<file path="src/rtl/hvac_pkg.sv">
// Shared definitions for the HVAC relay sequencer: state encoding, STC word
// bit positions and timer sizing helpers.
package hvac_pkg;

   typedef enum logic [2:0] {
      S_IDLE    = 3'd0,
      S_HEAT    = 3'd1,
      S_COOL    = 3'd2,
      S_OVERRUN = 3'd3,
      S_LOCKOUT = 3'd4
   } state_t;

   localparam int STC_HEAT_EN    = 18;
   localparam int STC_COOL_EN    = 17;
   localparam int STC_FAN_REQ    = 16;
   localparam int STC_COOL_SP_HI = 15;
   localparam int STC_COOL_SP_LO = 8;
   localparam int STC_HEAT_SP_HI = 7;
   localparam int STC_HEAT_SP_LO = 0;

   // A timer holding up to max_count-1 needs $clog2(max_count) bits, never fewer than 1.
   function automatic int timer_width(input int max_count);
      return (max_count < 2) ? 1 : $clog2(max_count);
   endfunction

   // Done is the zero count, so an N-cycle interval loads N-1 (and 0 stays 0).
   function automatic int load_value(input int cycles);
      return (cycles > 0) ? cycles - 1 : 0;
   endfunction

endpackage

</file>
<file path="src/rtl/hvac_timer.sv">
// Load-value down-counter that saturates at zero; done while the count is zero.
module hvac_timer #(
   parameter int             W           = 8,
   parameter logic [W-1:0]   RESET_VALUE = '0
) (
   input  logic         i_clk,
   input  logic         i_reset,
   input  logic         i_load,
   input  logic [W-1:0] i_value,
   output logic         o_done
);

   logic [W-1:0] count;

   always_ff @(posedge i_clk) begin
      if (i_reset) begin
         count <= RESET_VALUE;
      end else if (i_load) begin
         count <= i_value;
      end else if (count != '0) begin
         count <= count - W'(1);
      end
   end

   assign o_done = (count == '0);

endmodule

</file>
<file path="src/rtl/hvac_relay_ctrl.sv">
// Heat/cool/fan relay sequencer with hysteresis, compressor min-on/min-off
// protection and a fan overrun after each run.
module hvac_relay_ctrl
   import hvac_pkg::*;
#(
   parameter int g_clk_freq      = 50,
   parameter int g_min_on_s      = 2,
   parameter int g_min_off_s     = 3,
   parameter int g_fan_overrun_s = 1,
   parameter int g_hyst          = 1
) (
   input  logic        i_clk,
   input  logic        i_reset,
   input  logic [31:0] i_stc,
   input  logic [8:0]  i_temp,
   output logic        o_heat,
   output logic        o_cool,
   output logic        o_fan,
   output logic [2:0]  o_state
);

   localparam int ON_CYC  = g_min_on_s * g_clk_freq;
   localparam int OVR_CYC = g_fan_overrun_s * g_clk_freq;
   localparam int OFF_CYC = g_min_off_s * g_clk_freq;
   localparam int MAX_A   = (ON_CYC > OVR_CYC) ? ON_CYC : OVR_CYC;
   localparam int MAX_CYC = (MAX_A > OFF_CYC) ? MAX_A : OFF_CYC;
   localparam int TW      = timer_width(MAX_CYC);

   localparam logic [TW-1:0] ON_LOAD  = TW'(load_value(ON_CYC));
   localparam logic [TW-1:0] OVR_LOAD = TW'(load_value(OVR_CYC));
   localparam logic [TW-1:0] OFF_LOAD = TW'(load_value(OFF_CYC));
   localparam logic [8:0]    HYST9    = 9'(g_hyst);

   state_t     state, state_nx;
   logic       heat_en, cool_en, fan_req;
   logic [8:0] t9, heat_sp9, cool_sp9;
   logic       heat_start, heat_stop, cool_start, cool_stop;
   logic       on_load, ovr_load, off_load;
   logic       on_done, ovr_done, off_done;
   logic       unused_bits;

   assign heat_en  = i_stc[STC_HEAT_EN];
   assign cool_en  = i_stc[STC_COOL_EN];
   assign fan_req  = i_stc[STC_FAN_REQ];
   assign heat_sp9 = {1'b0, i_stc[STC_HEAT_SP_HI:STC_HEAT_SP_LO]};
   assign cool_sp9 = {1'b0, i_stc[STC_COOL_SP_HI:STC_COOL_SP_LO]};
   // Temperature carries one more fractional bit than the setpoints; drop it.
   assign t9       = {1'b0, i_temp[8:1]};
   assign unused_bits = ^{i_stc[31:19], i_temp[0]};

   assign heat_start = heat_en && (t9 < heat_sp9);
   assign heat_stop  = !heat_en || (t9 >= heat_sp9 + HYST9);
   assign cool_start = cool_en && (t9 > cool_sp9);
   assign cool_stop  = !cool_en || (t9 + HYST9 <= cool_sp9);

   always_comb begin
      state_nx = state;
      on_load  = 1'b0;
      ovr_load = 1'b0;
      off_load = 1'b0;
      case (state)
         S_IDLE: begin
            if (heat_start) begin
               state_nx = S_HEAT;
               on_load  = 1'b1;
            end else if (cool_start) begin
               state_nx = S_COOL;
               on_load  = 1'b1;
            end
         end
         S_HEAT, S_COOL: begin
            if (on_done && ((state == S_HEAT) ? heat_stop : cool_stop)) begin
               state_nx = S_OVERRUN;
               ovr_load = 1'b1;
               off_load = 1'b1;
            end
         end
         S_OVERRUN: begin
            if (ovr_done) begin
               state_nx = off_done ? S_IDLE : S_LOCKOUT;
            end
         end
         S_LOCKOUT: begin
            if (off_done) begin
               state_nx = S_IDLE;
            end
         end
         default: state_nx = S_LOCKOUT;
      endcase
   end

   always_ff @(posedge i_clk) begin
      if (i_reset) begin
         state  <= S_LOCKOUT;
         o_heat <= 1'b0;
         o_cool <= 1'b0;
         o_fan  <= 1'b0;
      end else begin
         state  <= state_nx;
         o_heat <= (state_nx == S_HEAT);
         o_cool <= (state_nx == S_COOL);
         o_fan  <= (state_nx inside {S_HEAT, S_COOL, S_OVERRUN}) || fan_req;
      end
   end

   assign o_state = state;

   hvac_timer #(.W(TW), .RESET_VALUE('0)) u_on_timer (
      .i_clk   (i_clk),
      .i_reset (i_reset),
      .i_load  (on_load),
      .i_value (ON_LOAD),
      .o_done  (on_done)
   );

   hvac_timer #(.W(TW), .RESET_VALUE('0)) u_ovr_timer (
      .i_clk   (i_clk),
      .i_reset (i_reset),
      .i_load  (ovr_load),
      .i_value (OVR_LOAD),
      .o_done  (ovr_done)
   );

   // Reset preloads the off-timer so power-up also honours min-off.
   hvac_timer #(.W(TW), .RESET_VALUE(OFF_LOAD)) u_off_timer (
      .i_clk   (i_clk),
      .i_reset (i_reset),
      .i_load  (off_load),
      .i_value (OFF_LOAD),
      .o_done  (off_done)
   );

endmodule

</file>
<file path="config.mk">
export PLATFORM = asap7
export DESIGN_NAME = hvac_relay_ctrl
export DESIGN_NICKNAME = d
export VERILOG_FILES = /design/src/rtl/hvac_pkg.sv /design/src/rtl/hvac_timer.sv /design/src/rtl/hvac_relay_ctrl.sv
export SDC_FILE = /design/constraint.sdc
export NUM_CORES = 1
export LEC_CHECK = 0
export BUFFER_PORTS_ARGS = -buffer_cell BUFx4_ASAP7_75t_R
export CELL_PAD_IN_SITES_DETAIL_PLACEMENT = 0
export CELL_PAD_IN_SITES_GLOBAL_PLACEMENT = 1
export CORE_ASPECT_RATIO = 2
export CORE_MARGIN = 2
export CORE_UTILIZATION = 43
export CORNER = TC
export DETAILED_ROUTE_END_ITERATION = 10
export GPL_ROUTABILITY_DRIVEN = 1
export PLACE_DENSITY = 0.78
export SLEW_MARGIN = 20
export SYNTH_ARGS = -nofsm -noshare
export SYNTH_HDL_FRONTEND = slang
export SYNTH_HIERARCHICAL = 1
export SYNTH_MINIMUM_KEEP_SIZE = 0
export SYNTH_SLANG_ARGS = --single-unit
</file>
<file path="constraint.sdc">
# times in ps, capacitances in fF
create_clock -name i_clk -period 460 [get_ports i_clk]
set_clock_uncertainty 10 [all_clocks]
set_input_delay 69 -clock i_clk [delete_from_list [all_inputs] [get_ports i_clk]]
set_output_delay 69 -clock i_clk [all_outputs]
set_load 1 [all_outputs]
</file>
# --- Word-level counts from Yosys, hierarchy flattened ---
# Index checks and enable logic that the tools add are counted.
op_classes:
  addsub: 5
  n_lt_le_gt_ge: 4
  eq_ne: 7
  muxes: 17
  n_reduce_logical: 21
ops:
  columns: ["cell", "count"]
  rows:
  - ["$logic_not 8->1", 3]
  - ["$reduce_bool 8->1", 3]
  - ["$sub 8x1->8 const B", 3]
  - ["$add 8x1->9 const B", 2]
  - ["$mux 3", 6]
  - ["$mux 7", 2]
  - ["$eq 3x2->1 const B", 4]
  - ["$mux 6", 2]
  - ["$pmux 3 s4", 1]
  - ["$ge 8x9->1", 1]
  - ["$le 9x8->1", 1]
  - ["$gt 8x8->1", 1]
  - ["$lt 8x8->1", 1]
  - ["$eq 3x1->1 const B", 2]
  - ["$mux 1", 6]
  - ["$reduce_or 2->1", 3]
  - ["$reduce_bool 2->1", 2]
  - ["$eq 3x3->1 const B", 1]
  - ["$logic_and 1x1->1", 3]
  - ["$logic_not 3->1", 1]
  - ["$logic_or 1x1->1", 3]
  - ["$reduce_bool 3->1", 1]
  - ["$logic_not 1->1", 2]
word_totals:
  register_bits: 30
  input_bits: 43
  word_cells: 63

# --- Logic depth before layout (Yosys ltp) ---
# Gate-level depths: netlist of the first run.
logic_depth:
  word_depth: 10
  depth_mapped: 11

# --- Modules after synthesis ---
# Netlist of the first run, hierarchy kept.
by_module_without_submodules:
  columns: ["mod", "instances", "cells_per_inst", "area_each_um2"]
  rows:
  - ["hvac_relay_ctrl", 1, 154, 17.336]
  - ["hvac_timer (u_on_timer ...)", 2, 51, 6.984]
  - ["hvac_timer (u_off_timer)", 1, 50, 7.407]

# --- Worst setup path before layout of the first run ---
# OpenSTA, ideal clock, no wires.
synth_path:
  kind: "input port to flip-flop"
  from: "input i_stc[4]"
  to: "register u_off_timer.count[5]"
  arrival_time_ps: 401.9
  t_required_ps: 429.4
  setup_slack_ps: 27.6
  stages: 9
  path_buffers: 0
  path_cell_list: "AND5x2 AND3x1 OR2x2 OA211x2 AND4x1 AOI221x1 INVx1 OA21x2 AND4x1"
synth_via:
  elab_chain_cells: 8
synth_rtl:
  columns: ["item", "line_no", "rtl"]
  rows:
  - ["from (decl)", "hvac_relay_ctrl.sv:14", "input logic [31:0] i_stc,"]
  - ["$add 8x1->9", "hvac_relay_ctrl.sv:52", "assign heat_stop = !heat_en || (t9 >= heat_sp9 + HYST9);"]
  - ["$ge 8x9->1", "hvac_relay_ctrl.sv:52", null]
  - ["$logic_or 1x1->1", "hvac_relay_ctrl.sv:52", null]
  - ["$mux 1", "hvac_relay_ctrl.sv:72", "if (on_done && ((state == S_HEAT) ? heat_stop : cool_stop)) begin"]
  - ["$logic_and 1x1->1", "hvac_relay_ctrl.sv:72", null]
  - ["$mux 1", "hvac_relay_ctrl.sv:72", null]
  - ["$mux 1", "hvac_relay_ctrl.sv:61", "case (state)"]
  - ["net off_load", "hvac_relay_ctrl.sv:38", "logic on_load, ovr_load, off_load;"]
  - ["$reduce_or 2->1 (no line)", null, null]
  - ["to (signal assigned)", "hvac_timer.sv:19", "count <= i_value;"]
  - ["to (signal assigned)", "hvac_timer.sv:21", "count <= count - W'(1);"]
  - ["to (decl)", "hvac_timer.sv:13", "logic [W-1:0] count;"]
# The timed path passes the listed nets, and every way through them passes these cells.
# A chain may end at the register's enable or synchronous reset.

# --- Worst setup path after layout of the first run ---
layout_path:
  from: "register u_on_timer.count[6]"
  to: "register u_ovr_timer.count[6]"
layout_via:
  elab_chain_cells: 5
layout_rtl:
  columns: ["item", "line_no", "rtl"]
  rows:
  - ["from (decl)", "hvac_timer.sv:13", null]
  - ["from (signal assigned)", "hvac_timer.sv:19", null]
  - ["from (signal assigned)", "hvac_timer.sv:21", null]
  - ["$logic_not 8->1", "hvac_timer.sv:25", "assign o_done = (count == '0);"]
  - ["net on_done", "hvac_relay_ctrl.sv:39", "logic on_done, ovr_done, off_done;"]
  - ["$logic_and 1x1->1", "hvac_relay_ctrl.sv:72", null]
  - ["$mux 1 (2 in series)", null, null]
  - ["net off_load", "hvac_relay_ctrl.sv:38", null]
  - ["$reduce_or 2->1 (no line)", null, null]
  - ["to (signal assigned)", "hvac_timer.sv:19", null]
  - ["to (signal assigned)", "hvac_timer.sv:21", null]
  - ["to (decl)", "hvac_timer.sv:13", null]
# The timed path passes the listed nets, and every way through them passes these cells.

==> results.cfg, run 1 <==
[yosys]
syn_area_um2 = 38.7
synth-seq-area-share = 0.226
ys_warn_count = 35
synth_seq_cells = 30
synth.avg_cell_area_um2 = 0.127
synth_ff_type = DFFHQNx1
async_flop_share = 0
syn_inst = 306
synth.distinct_cells = 46

[placement]
place_inst = 447
dp_hpwl_um = 610
io_buffers = 34
gp_congestion = 0.573
pre_cts_slack_ps = 39.1
dpl_cell_area_um2 = 44.6

[sta]
fin_tns_setup_ps = 0
setup_viol = 0
worst_slack_ps = 75.4
period_needed_ps = 385
worstMarginPinSlew_ps = 109
holdWs_ps = 49.1
grt_setup_unrepaired = false
max_freq_mhz = 2600
finalCritPeriodShare = 0.836
relSlewSlack = 0.659
hold_violations = 0
maxSlewViolCount = 0

[setup_path]
critPathBufInv = 3
critPathMaxStageDelay_ps = 72
path_cells = AND4x1 -> NAND2x1 -> INVx1 -> OA211x2 -> OAI21x1 -> OR3x1 -> AOI221x1 -> BUFx6f -> INVx1 -> OA21x2 -> OA31x2
crit_top_cell = INVx1
cp.required_ps = 500
cp-start-kind = flop
end_kind = flop
criticalPathCategory = reg2reg
critical_path.top_delay_family = compound AO/OA/AOI/OAI gates
crit_path_max_fanout = 23
cp_slowest_cell = DFFHQNx1
arrival_ps = 425

[clocking]
cts_root_buf = BUFx4
numCtsBuffers = 5
cts_setup_buffers = 0
post_cts_resized = 0
cts_tree = done
clock-sinks = 30
clk_path_buf_depth = 2
clock_latency_ps = 55
cts_max_level = 2
cts_hold_buf = 0
clkTransAtPathRegs_ps = 21

[power]
ir_drop_mv = 2.18
finalPower_mw = 0.340
p_leak_nw = 36.8
p_per_area_nw_per_um2 = 7460

[layout]
area_delta_synth_final_pct = 17.8
post-route-util = 0.519
antenna_cells = 0
fillers = 491
final_cells = 455
register_area_um2 = 8.75
drive_above_1_share = 0.370
fin_area_um2 = 45.6
nNetsFinal = 399
multi_input_area_um2 = 26.1

[floorplan]
fp.dieH_um = 17.4
die_w_um = 10.7
start_util = 0.441
io_pins = 49
fp.dieArea_um2 = 187
core_um2 = 87.9
rows = 49

[route]
ant_nets = 0
routed_wl_um = 728
first_pass_iters = 4
drtIter0Drc = 64
vias_per_cell = 6.10
vias = 2775
wl_per_cell_um = 1.60
drc = 0

[global_route]
grt_overflow_total = 0
track_usage = 0.0489
grt_pass1_wl_um = 1200
grt_pass1_vias = 2742
grt_max_degree = 24

[flow_run]
cap_violations = 0

[run_status]
status = finished clean

[hold_path]
hold_path.class = in2reg
[cells in the mapped netlist (11+ instances only)]
library cell / number / area [um2]
NAND2x1: 12 / 1.05
AO21x1: 13 / 1.14
DFFHQNx1: 30 / 8.75
AOI21x1: 12 / 1.40
AND2x2: 19 / 1.66
INVx1: 45 / 1.97
OR3x1: 11 / 0.962
AND3x1: 13 / 1.14
OA21x2: 18 / 1.84
AND4x1: 14 / 1.43
[registers in the layout (all words and copies together), names as in the netlist]
signal and cells:
u_on_timer/count 8, o_fan 1, u_off_timer/count 8, o_cool 1, u_ovr_timer/count 8, o_heat 1
o_state 3
[worst reg2reg max path, stage by stage (launching register included)]
cell and delay, ps:
DFFHQNx1 72, AND4x1 49, NAND2x1 21, INVx1 13
OA211x2 32, OAI21x1 12, OR3x1 34, AOI221x1 27
BUFx6f 35, INVx1 24, OA21x2 26, OA31x2 26
[routing by layer]
metal  vias up  part of all wire  GRT usage  wire [um]
M7           -                 0          0          0
M6           0                 0          0          0
M5           0             0.045     0.0204         33
M4          23             0.073     0.0191         53
M3          87              0.56      0.116        406
M2        1482              0.32     0.0784        234
M1        1183                 -          -          -
[layout by cell type, fill, tap and decap left out, drive strengths merged, types with 4 or more instances in the layout]
master and n:
INV 47, BUF 44, DFFHQN 30, AND2 19, OA21 18, AND4 15, AND3 13, AO21 13
TIELO 13, NAND2 12, AOI21 12, OR3 11, TIEHI 11, XNOR2 10, AO32 8, AOI211 7
OA31 7, OA211 6, XOR2 6, OR2 6, AO221 6, NAND3 5, OAI22 4, OAI21 4
AO31 4, OR4 4
[cell families after synthesis]
logic type                count (synthesis)  synth area share
other                                     2           0.00226
AOI/OAI and AO/OA                       103             0.363
xor gates and xnor gates                 16            0.0674
DFF                                      30             0.226
and+or+nand+nor                          93             0.244
buffers and inverters                    62            0.0968
[power by group]
part,internal (mW),switching [mW]
sequential,0.103,0.0165
clock,0.0386,0.0276
combinational,0.0849,0.0697
total,0.226,0.114
[worst paths after layout]
path                            start                   end  slack (ps)  depth (start not counted)
setup / recovery  u_on_timer/count[6]  u_ovr_timer/count[6]          75                         11
hold / removal                i_reset  u_off_timer/count[0]          49                          3
setup reg to reg  u_on_timer/count[6]  u_ovr_timer/count[6]          75                         11
hold reg to reg   u_on_timer/count[7]   u_on_timer/count[7]          67                          2
[layout make-up]
class | instances | share of cell area
inverters | 46 | 0.0445
tie cells | 24 | 0.0230
flip-flops and latches | 30 | 0.192
multi-input cells | 212 | 0.573
well taps | 98 | 0.0627
clock buffers | 7 | 0.0201
clock inverters | 1 | 0.00160
repair buffers | 37 | 0.0831
(Power assumes the default switching activity.)
==> run 2, diff against run 1 <==
==> constraint.sdc (replaced) <==
# times in ps, capacitances in fF
create_clock -name i_clk -period 400 [get_ports i_clk]
set_clock_uncertainty 10 [all_clocks]
set_input_delay 60 -clock i_clk [delete_from_list [all_inputs] [get_ports i_clk]]
set_output_delay 60 -clock i_clk [all_outputs]
set_load 1 [all_outputs]
==> run 2 against run 1 <==
- register-to-register slack got worse by 47 ps
- sequential share of layout area shrank 0.50 points
- worst hold slack got worse by 12 ps
- worst setup slack got worse by 47 ps
- non-clock buffer count up 14
- power increased by 15%
- utilization up 1.4 points
- count of clock-buffer cells in the layout increased by 1
- via count is 3.1% higher
- die area unchanged
- final area grew 2.7%
- sequential power grew 13%
- critical path type unchanged
- largest power group unchanged
==> results.cfg, run 2 (synthesis results as in run 1) <==
[placement]
io_buffers = 34
gp_congestion = 0.565
dp_hpwl_um = 652
place_inst = 461
dpl_cell_area_um2 = 45.9

[power]
p_leak_nw = 39.1
p_per_area_nw_per_um2 = 8380
ir_drop_mv = 2.09

[setup_path]
criticalPathCategory = reg2reg
arrival_ps = 405
reg2reg_from = u_on_timer/count[5]
cp_slowest_cell = DFFHQNx1
crit_start = u_on_timer/count[5]
crit_path_max_fanout = 11
critPathMaxStageDelay_ps = 66
r2r_cells = 11
cp-start-kind = flop
end_kind = flop
cp.required_ps = 434
path_cells = AND4x1 -> NAND2x1 -> INVx1 -> OA211x2 -> OAI21x1 -> OR3x1 -> AOI221x1 -> BUFx6f -> BUFx3 -> OR3x1 -> AND4x1

[clocking]
clock-sinks = 30
cts_setup_buffers = 0
cts_hold_buf = 0
numCtsBuffers = 5
clock_latency_ps = 55
clk_path_buf_depth = 2
cts_tree = done
cts_root_buf = BUFx4
clkTransAtPathRegs_ps = 20
cts_max_level = 2
post_cts_resized = 0

[floorplan]
fp.dieArea_um2 = 187
rows = 49
start_util = 0.441
core_um2 = 87.9
fp.dieH_um = 17.4
die_w_um = 10.7
io_pins = 49

[layout]
post-route-util = 0.533
nNetsFinal = 413
area_delta_synth_final_pct = 20.9
fillers = 506
final_cell_mix = 44 x INVx1, 39 x BUFx4, 30 x DFFHQNx1
layout_commonest_cell = INVx1
antenna_cells = 0
final_cells = 469
multi_input_area_um2 = 26.1
fin_area_um2 = 46.8
top_regs = u_off_timer/count: 8 flops, u_on_timer/count: 8 flops, u_ovr_timer/count: 8 flops
register_area_um2 = 8.75
drive_above_1_share = 0.396

[route]
wl_m4_um = 58
routed_wl_um = 767
vias_per_cell = 6.10
route.m3.wl_um = 446
wl_per_cell_um = 1.64
ant_nets = 0
first_pass_iters = 4
drt-m2-wl_um = 234
vias = 2862
drc = 0
drtIter0Drc = 52

[global_route]
track_usage = 0.0516
grt_max_degree = 17
grt_overflow_total = 0
grt_pass1_vias = 2904
grt_pass1_wl_um = 1260

[hold_path]
hp-start = i_reset
holdPathStages = 3
hold_path.class = in2reg

[sta]
fin_tns_setup_ps = 0
period_needed_ps = 371
setup_viol = 0
hold_violations = 0
grt_setup_unrepaired = false
relSlewSlack = 0.738
max_freq_mhz = 2690
maxSlewViolCount = 0
worstMarginPinSlew_ps = 83.8
finalCritPeriodShare = 0.928

[run_status]
status = finished clean

[flow_run]
cap_violations = 0
[run 2: cell type report]
| type | count | area share |
|---|---|---|
| Tie cell | 24 | 0.0224 |
| Sequential cell | 30 | 0.187 |
| Clock buffer | 8 | 0.0193 |
| Tap cell | 98 | 0.0611 |
| Inverter | 46 | 0.0436 |
| Timing Repair Buffer | 51 | 0.108 |
| Multi-Input combinational cell | 212 | 0.558 |
[run 2: worst paths after layout]
kind / endpoint / slack, ps
max: u_off_timer/count[5] / 29
min: u_off_timer/count[0] / 37
max reg2reg: u_off_timer/count[5] / 29
min reg2reg: u_ovr_timer/count[7] / 69
[run 2: routing by layer]
metal | global-route usage | vias to the layer above | share of wire
M1 | - | 1212 | -
M2 | 0.0788 | 1530 | 0.31
M3 | 0.125 | 100 | 0.58
M4 | 0.0198 | 20 | 0.076
M5 | 0.0224 | 0 | 0.035
M6 | 0 | 0 | 0
M7 | 0 | - | 0
[run 2: critical path: cells and delay by family, from the launching register on]
family                 cells  cell delay, ps
AOI/OAI and AO/OA          3              64
and+or+nand+nor            5             153
DFF                        1              66
buffers and inverters      3              66
[run 2: power by group]
part | switching, mW | internal (mW)
Clock | 0.0306 | 0.0399
Sequential | 0.0163 | 0.118
Combinational | 0.0854 | 0.102
[run 2: through the flow]
| step | setup slack, ps | hold WS, ps | power (mW) |
|---|---|---|---|
| floorplan | -9.35 | 54.9 | 0.307 |
| global placement | 8.66 | 68.2 | 0.323 |
| detailed placement | 6.34 | 69.8 | 0.325 |
| CTS | 24.7 | 38.4 | 0.394 |
| global route | 13.4 | 39.4 | 0.405 |
| finish | 28.7 | 37.5 | 0.392 |
==> run 3, diff against run 2 <==
--- a/config.mk
+++ b/config.mk
@@ -10,11 +10,11 @@
 export CELL_PAD_IN_SITES_GLOBAL_PLACEMENT = 1
 export CORE_ASPECT_RATIO = 2
 export CORE_MARGIN = 2
-export CORE_UTILIZATION = 43
+export CORE_UTILIZATION = 40
 export CORNER = TC
 export DETAILED_ROUTE_END_ITERATION = 10
 export GPL_ROUTABILITY_DRIVEN = 1
-export PLACE_DENSITY = 0.78
+export PLACE_DENSITY = 0.73
 export SLEW_MARGIN = 20
 export SYNTH_ARGS = -nofsm -noshare
 export SYNTH_HDL_FRONTEND = slang
==> run 3 against run 2 <==
- flip-flop and latch count unchanged
- worst setup slack got worse by 3.7 ps
- sequential share of layout area decreased by 0.22 points
- combinational power about the same
- count of clock-buffer cells in the layout unchanged
- first-iteration DRC count decreased by 40%
- global-route usage decreased by 0.46 points
- power increased by 6.6%
- worst hold slack improved by 4.9 ps
==> results.cfg, run 3 (synthesis results as in run 1) <==
[hold_path]
hold_path.class = in2reg
holdPathEnd = u_off_timer/count[0]
holdPathStages = 3
hp-start = i_reset

[power]
clockPowerShare = 0.228
seqPwrFrac = 0.318
internal_power_mw = 0.284
switching_share = 0.321
power.switching_mw = 0.134
p_leak_nw = 40.1
finalPower_mw = 0.418
p_per_area_nw_per_um2 = 8820
ir_drop_mv = 2.44
comb_power_share = 0.454

[sta]
setup_viol = 0
worstMarginPinSlew_ps = 104
max_freq_mhz = 2670
finalCritPeriodShare = 0.938
hold_violations = 0
relSlewSlack = 0.675
maxSlewViolCount = 0
grt_setup_unrepaired = false
period_needed_ps = 375

[setup_path]
crit_path_max_fanout = 11
criticalPathCategory = reg2reg
critPathMaxStageDelay_ps = 66
cp_slowest_cell = DFFHQNx1
path_cells = AND4x1 -> NAND2x1 -> INVx1 -> OA211x2 -> OAI21x1 -> OR3x1 -> AOI221x1 -> BUFx6f -> BUFx6f -> OR3x1 -> AND4x1
reg2reg_from = u_on_timer/count[5]
arrival_ps = 409
worst_r2r_endpoint = u_off_timer/count[5]
r2r_cells = 11
end_kind = flop
cp-start-kind = flop
critPathBufInv = 3
r2r_slack_ps = 25
cp.required_ps = 434
critical_path.top_delay_family = simple AND/OR/NAND/NOR gates

[clocking]
numCtsBuffers = 5
clk_path_buf_depth = 2
clock_latency_ps = 55
clkTransAtPathRegs_ps = 21
post_cts_resized = 0
clock-sinks = 30
cts_root_buf = BUFx4
cts_tree = done
cts_max_level = 2
cts_setup_buffers = 0
cts_hold_buf = 0

[route]
ant_nets = 0
routed_wl_um = 756
first_pass_iters = 3
drc = 0
vias = 2899
wl_per_cell_um = 1.60
vias_per_cell = 6.14
route.m3.wl_um = 420
drt-m2-wl_um = 248
wl_m4_um = 58
drtIter0Drc = 31

[global_route]
grt_max_degree = 17
grt_pass1_wl_um = 1230
grt_overflow_total = 0
track_usage = 0.0470
grt_pass1_vias = 2768

[layout]
final_cell_mix = 44 x INVx1, 39 x BUFx4, 30 x DFFHQNx1
layout_commonest_cell = INVx1
fillers = 523
antenna_cells = 0
fin_area_um2 = 47.4
area_delta_synth_final_pct = 22.4
drive_above_1_share = 0.398
nNetsFinal = 414
top_regs = u_off_timer/count: 8 flops, u_on_timer/count: 8 flops, u_ovr_timer/count: 8 flops

[floorplan]
core_um2 = 92.6
io_pins = 49
start_util = 0.418
fp.dieArea_um2 = 196
fp.dieH_um = 17.9
rows = 50
die_w_um = 11.0

[placement]
io_buffers = 34
gp_congestion = 0.562
dpl_cell_area_um2 = 46.1
dp_hpwl_um = 627

[flow_run]
cap_violations = 0

[run_status]
status = finished clean
-- run 3: cell count changes in the layout (fill, tap and decap cells not counted) --
| cell | before | now |
|---|---|---|
| BUFx6f | 2 | 3 |
| BUFx24 | 0 | 1 |
| BUFx2 | 1 | 0 |
-- run 3: per-layer routing --
layer  part of all wire  GRT usage
M4                0.077     0.0192
M7                    0          0
M6                    0          0
M3                 0.56      0.110
M5                0.038     0.0209
M2                 0.33     0.0753
-- run 3: worst max-delay path by stage --
stage	depth (start not counted)	slack, ps	endpoint	start
2_1_floorplan	9	-9	u_ovr_timer/count[7]	i_stc[4]
3_3_place_gp	11	8	u_off_timer/count[5]	i_stc[2]
3_5_place_dp	11	8	u_off_timer/count[5]	i_stc[2]
4_1_cts	11	26	u_off_timer/count[5]	u_on_timer/count[5]
5_1_grt	11	13	u_off_timer/count[5]	u_on_timer/count[5]
6_report	11	25	u_off_timer/count[5]	u_on_timer/count[5]
-- run 3: worst reg2reg max path, stage delays in order, from the launching register on --
cell	delay, ps
DFFHQNx1	66
AND4x1	49
NAND2x1	23
INVx1	14
OA211x2	33
OAI21x1	12
OR3x1	34
AOI221x1	20
BUFx6f	26
BUFx6f	29
OR3x1	20
AND4x1	29
-- run 3: metrics by stage --
| step | hold slack, ps | std cells | setup WS [ps] | TNS [ps] | util |
|---|---|---|---|---|---|
| finish | 42.4 | 472 | 25.0 | 0 | 0.512 |
| global route | 41.6 | 472 | 13.0 | 0 | 0.512 |
| CTS | 39.1 | 472 | 25.5 | 0 | 0.512 |
| detailed placement | 68.0 | 464 | 7.81 | 0 | 0.498 |
| global placement | 67.1 | 464 | 8.03 | 0 | 0.498 |
| floorplan | 54.9 | 328 | -9.35 | -64.9 | - |
-- run 3: power by group through the flow --
stage,clock (mW),combinational (mW),sequential (mW)
6_report,0.0951,0.190,0.133
5_1_grt,0.0996,0.199,0.134
4_1_cts,0.0968,0.191,0.133
3_5_place_dp,0,0.189,0.137
3_3_place_gp,0,0.188,0.137
2_1_floorplan,0,0.168,0.139
-- run 3: cell type report --
cell class / count / area, um2 / share of cell area
tie: 24 / 1.05 / 0.0222
clock buffer: 8 / 1.27 / 0.0268
sequential: 30 / 8.75 / 0.185
multi-input combinational: 212 / 26.1 / 0.552
tap: 100 / 2.92 / 0.0616
timing repair buffer: 52 / 5.22 / 0.110
inverter: 46 / 2.04 / 0.0431
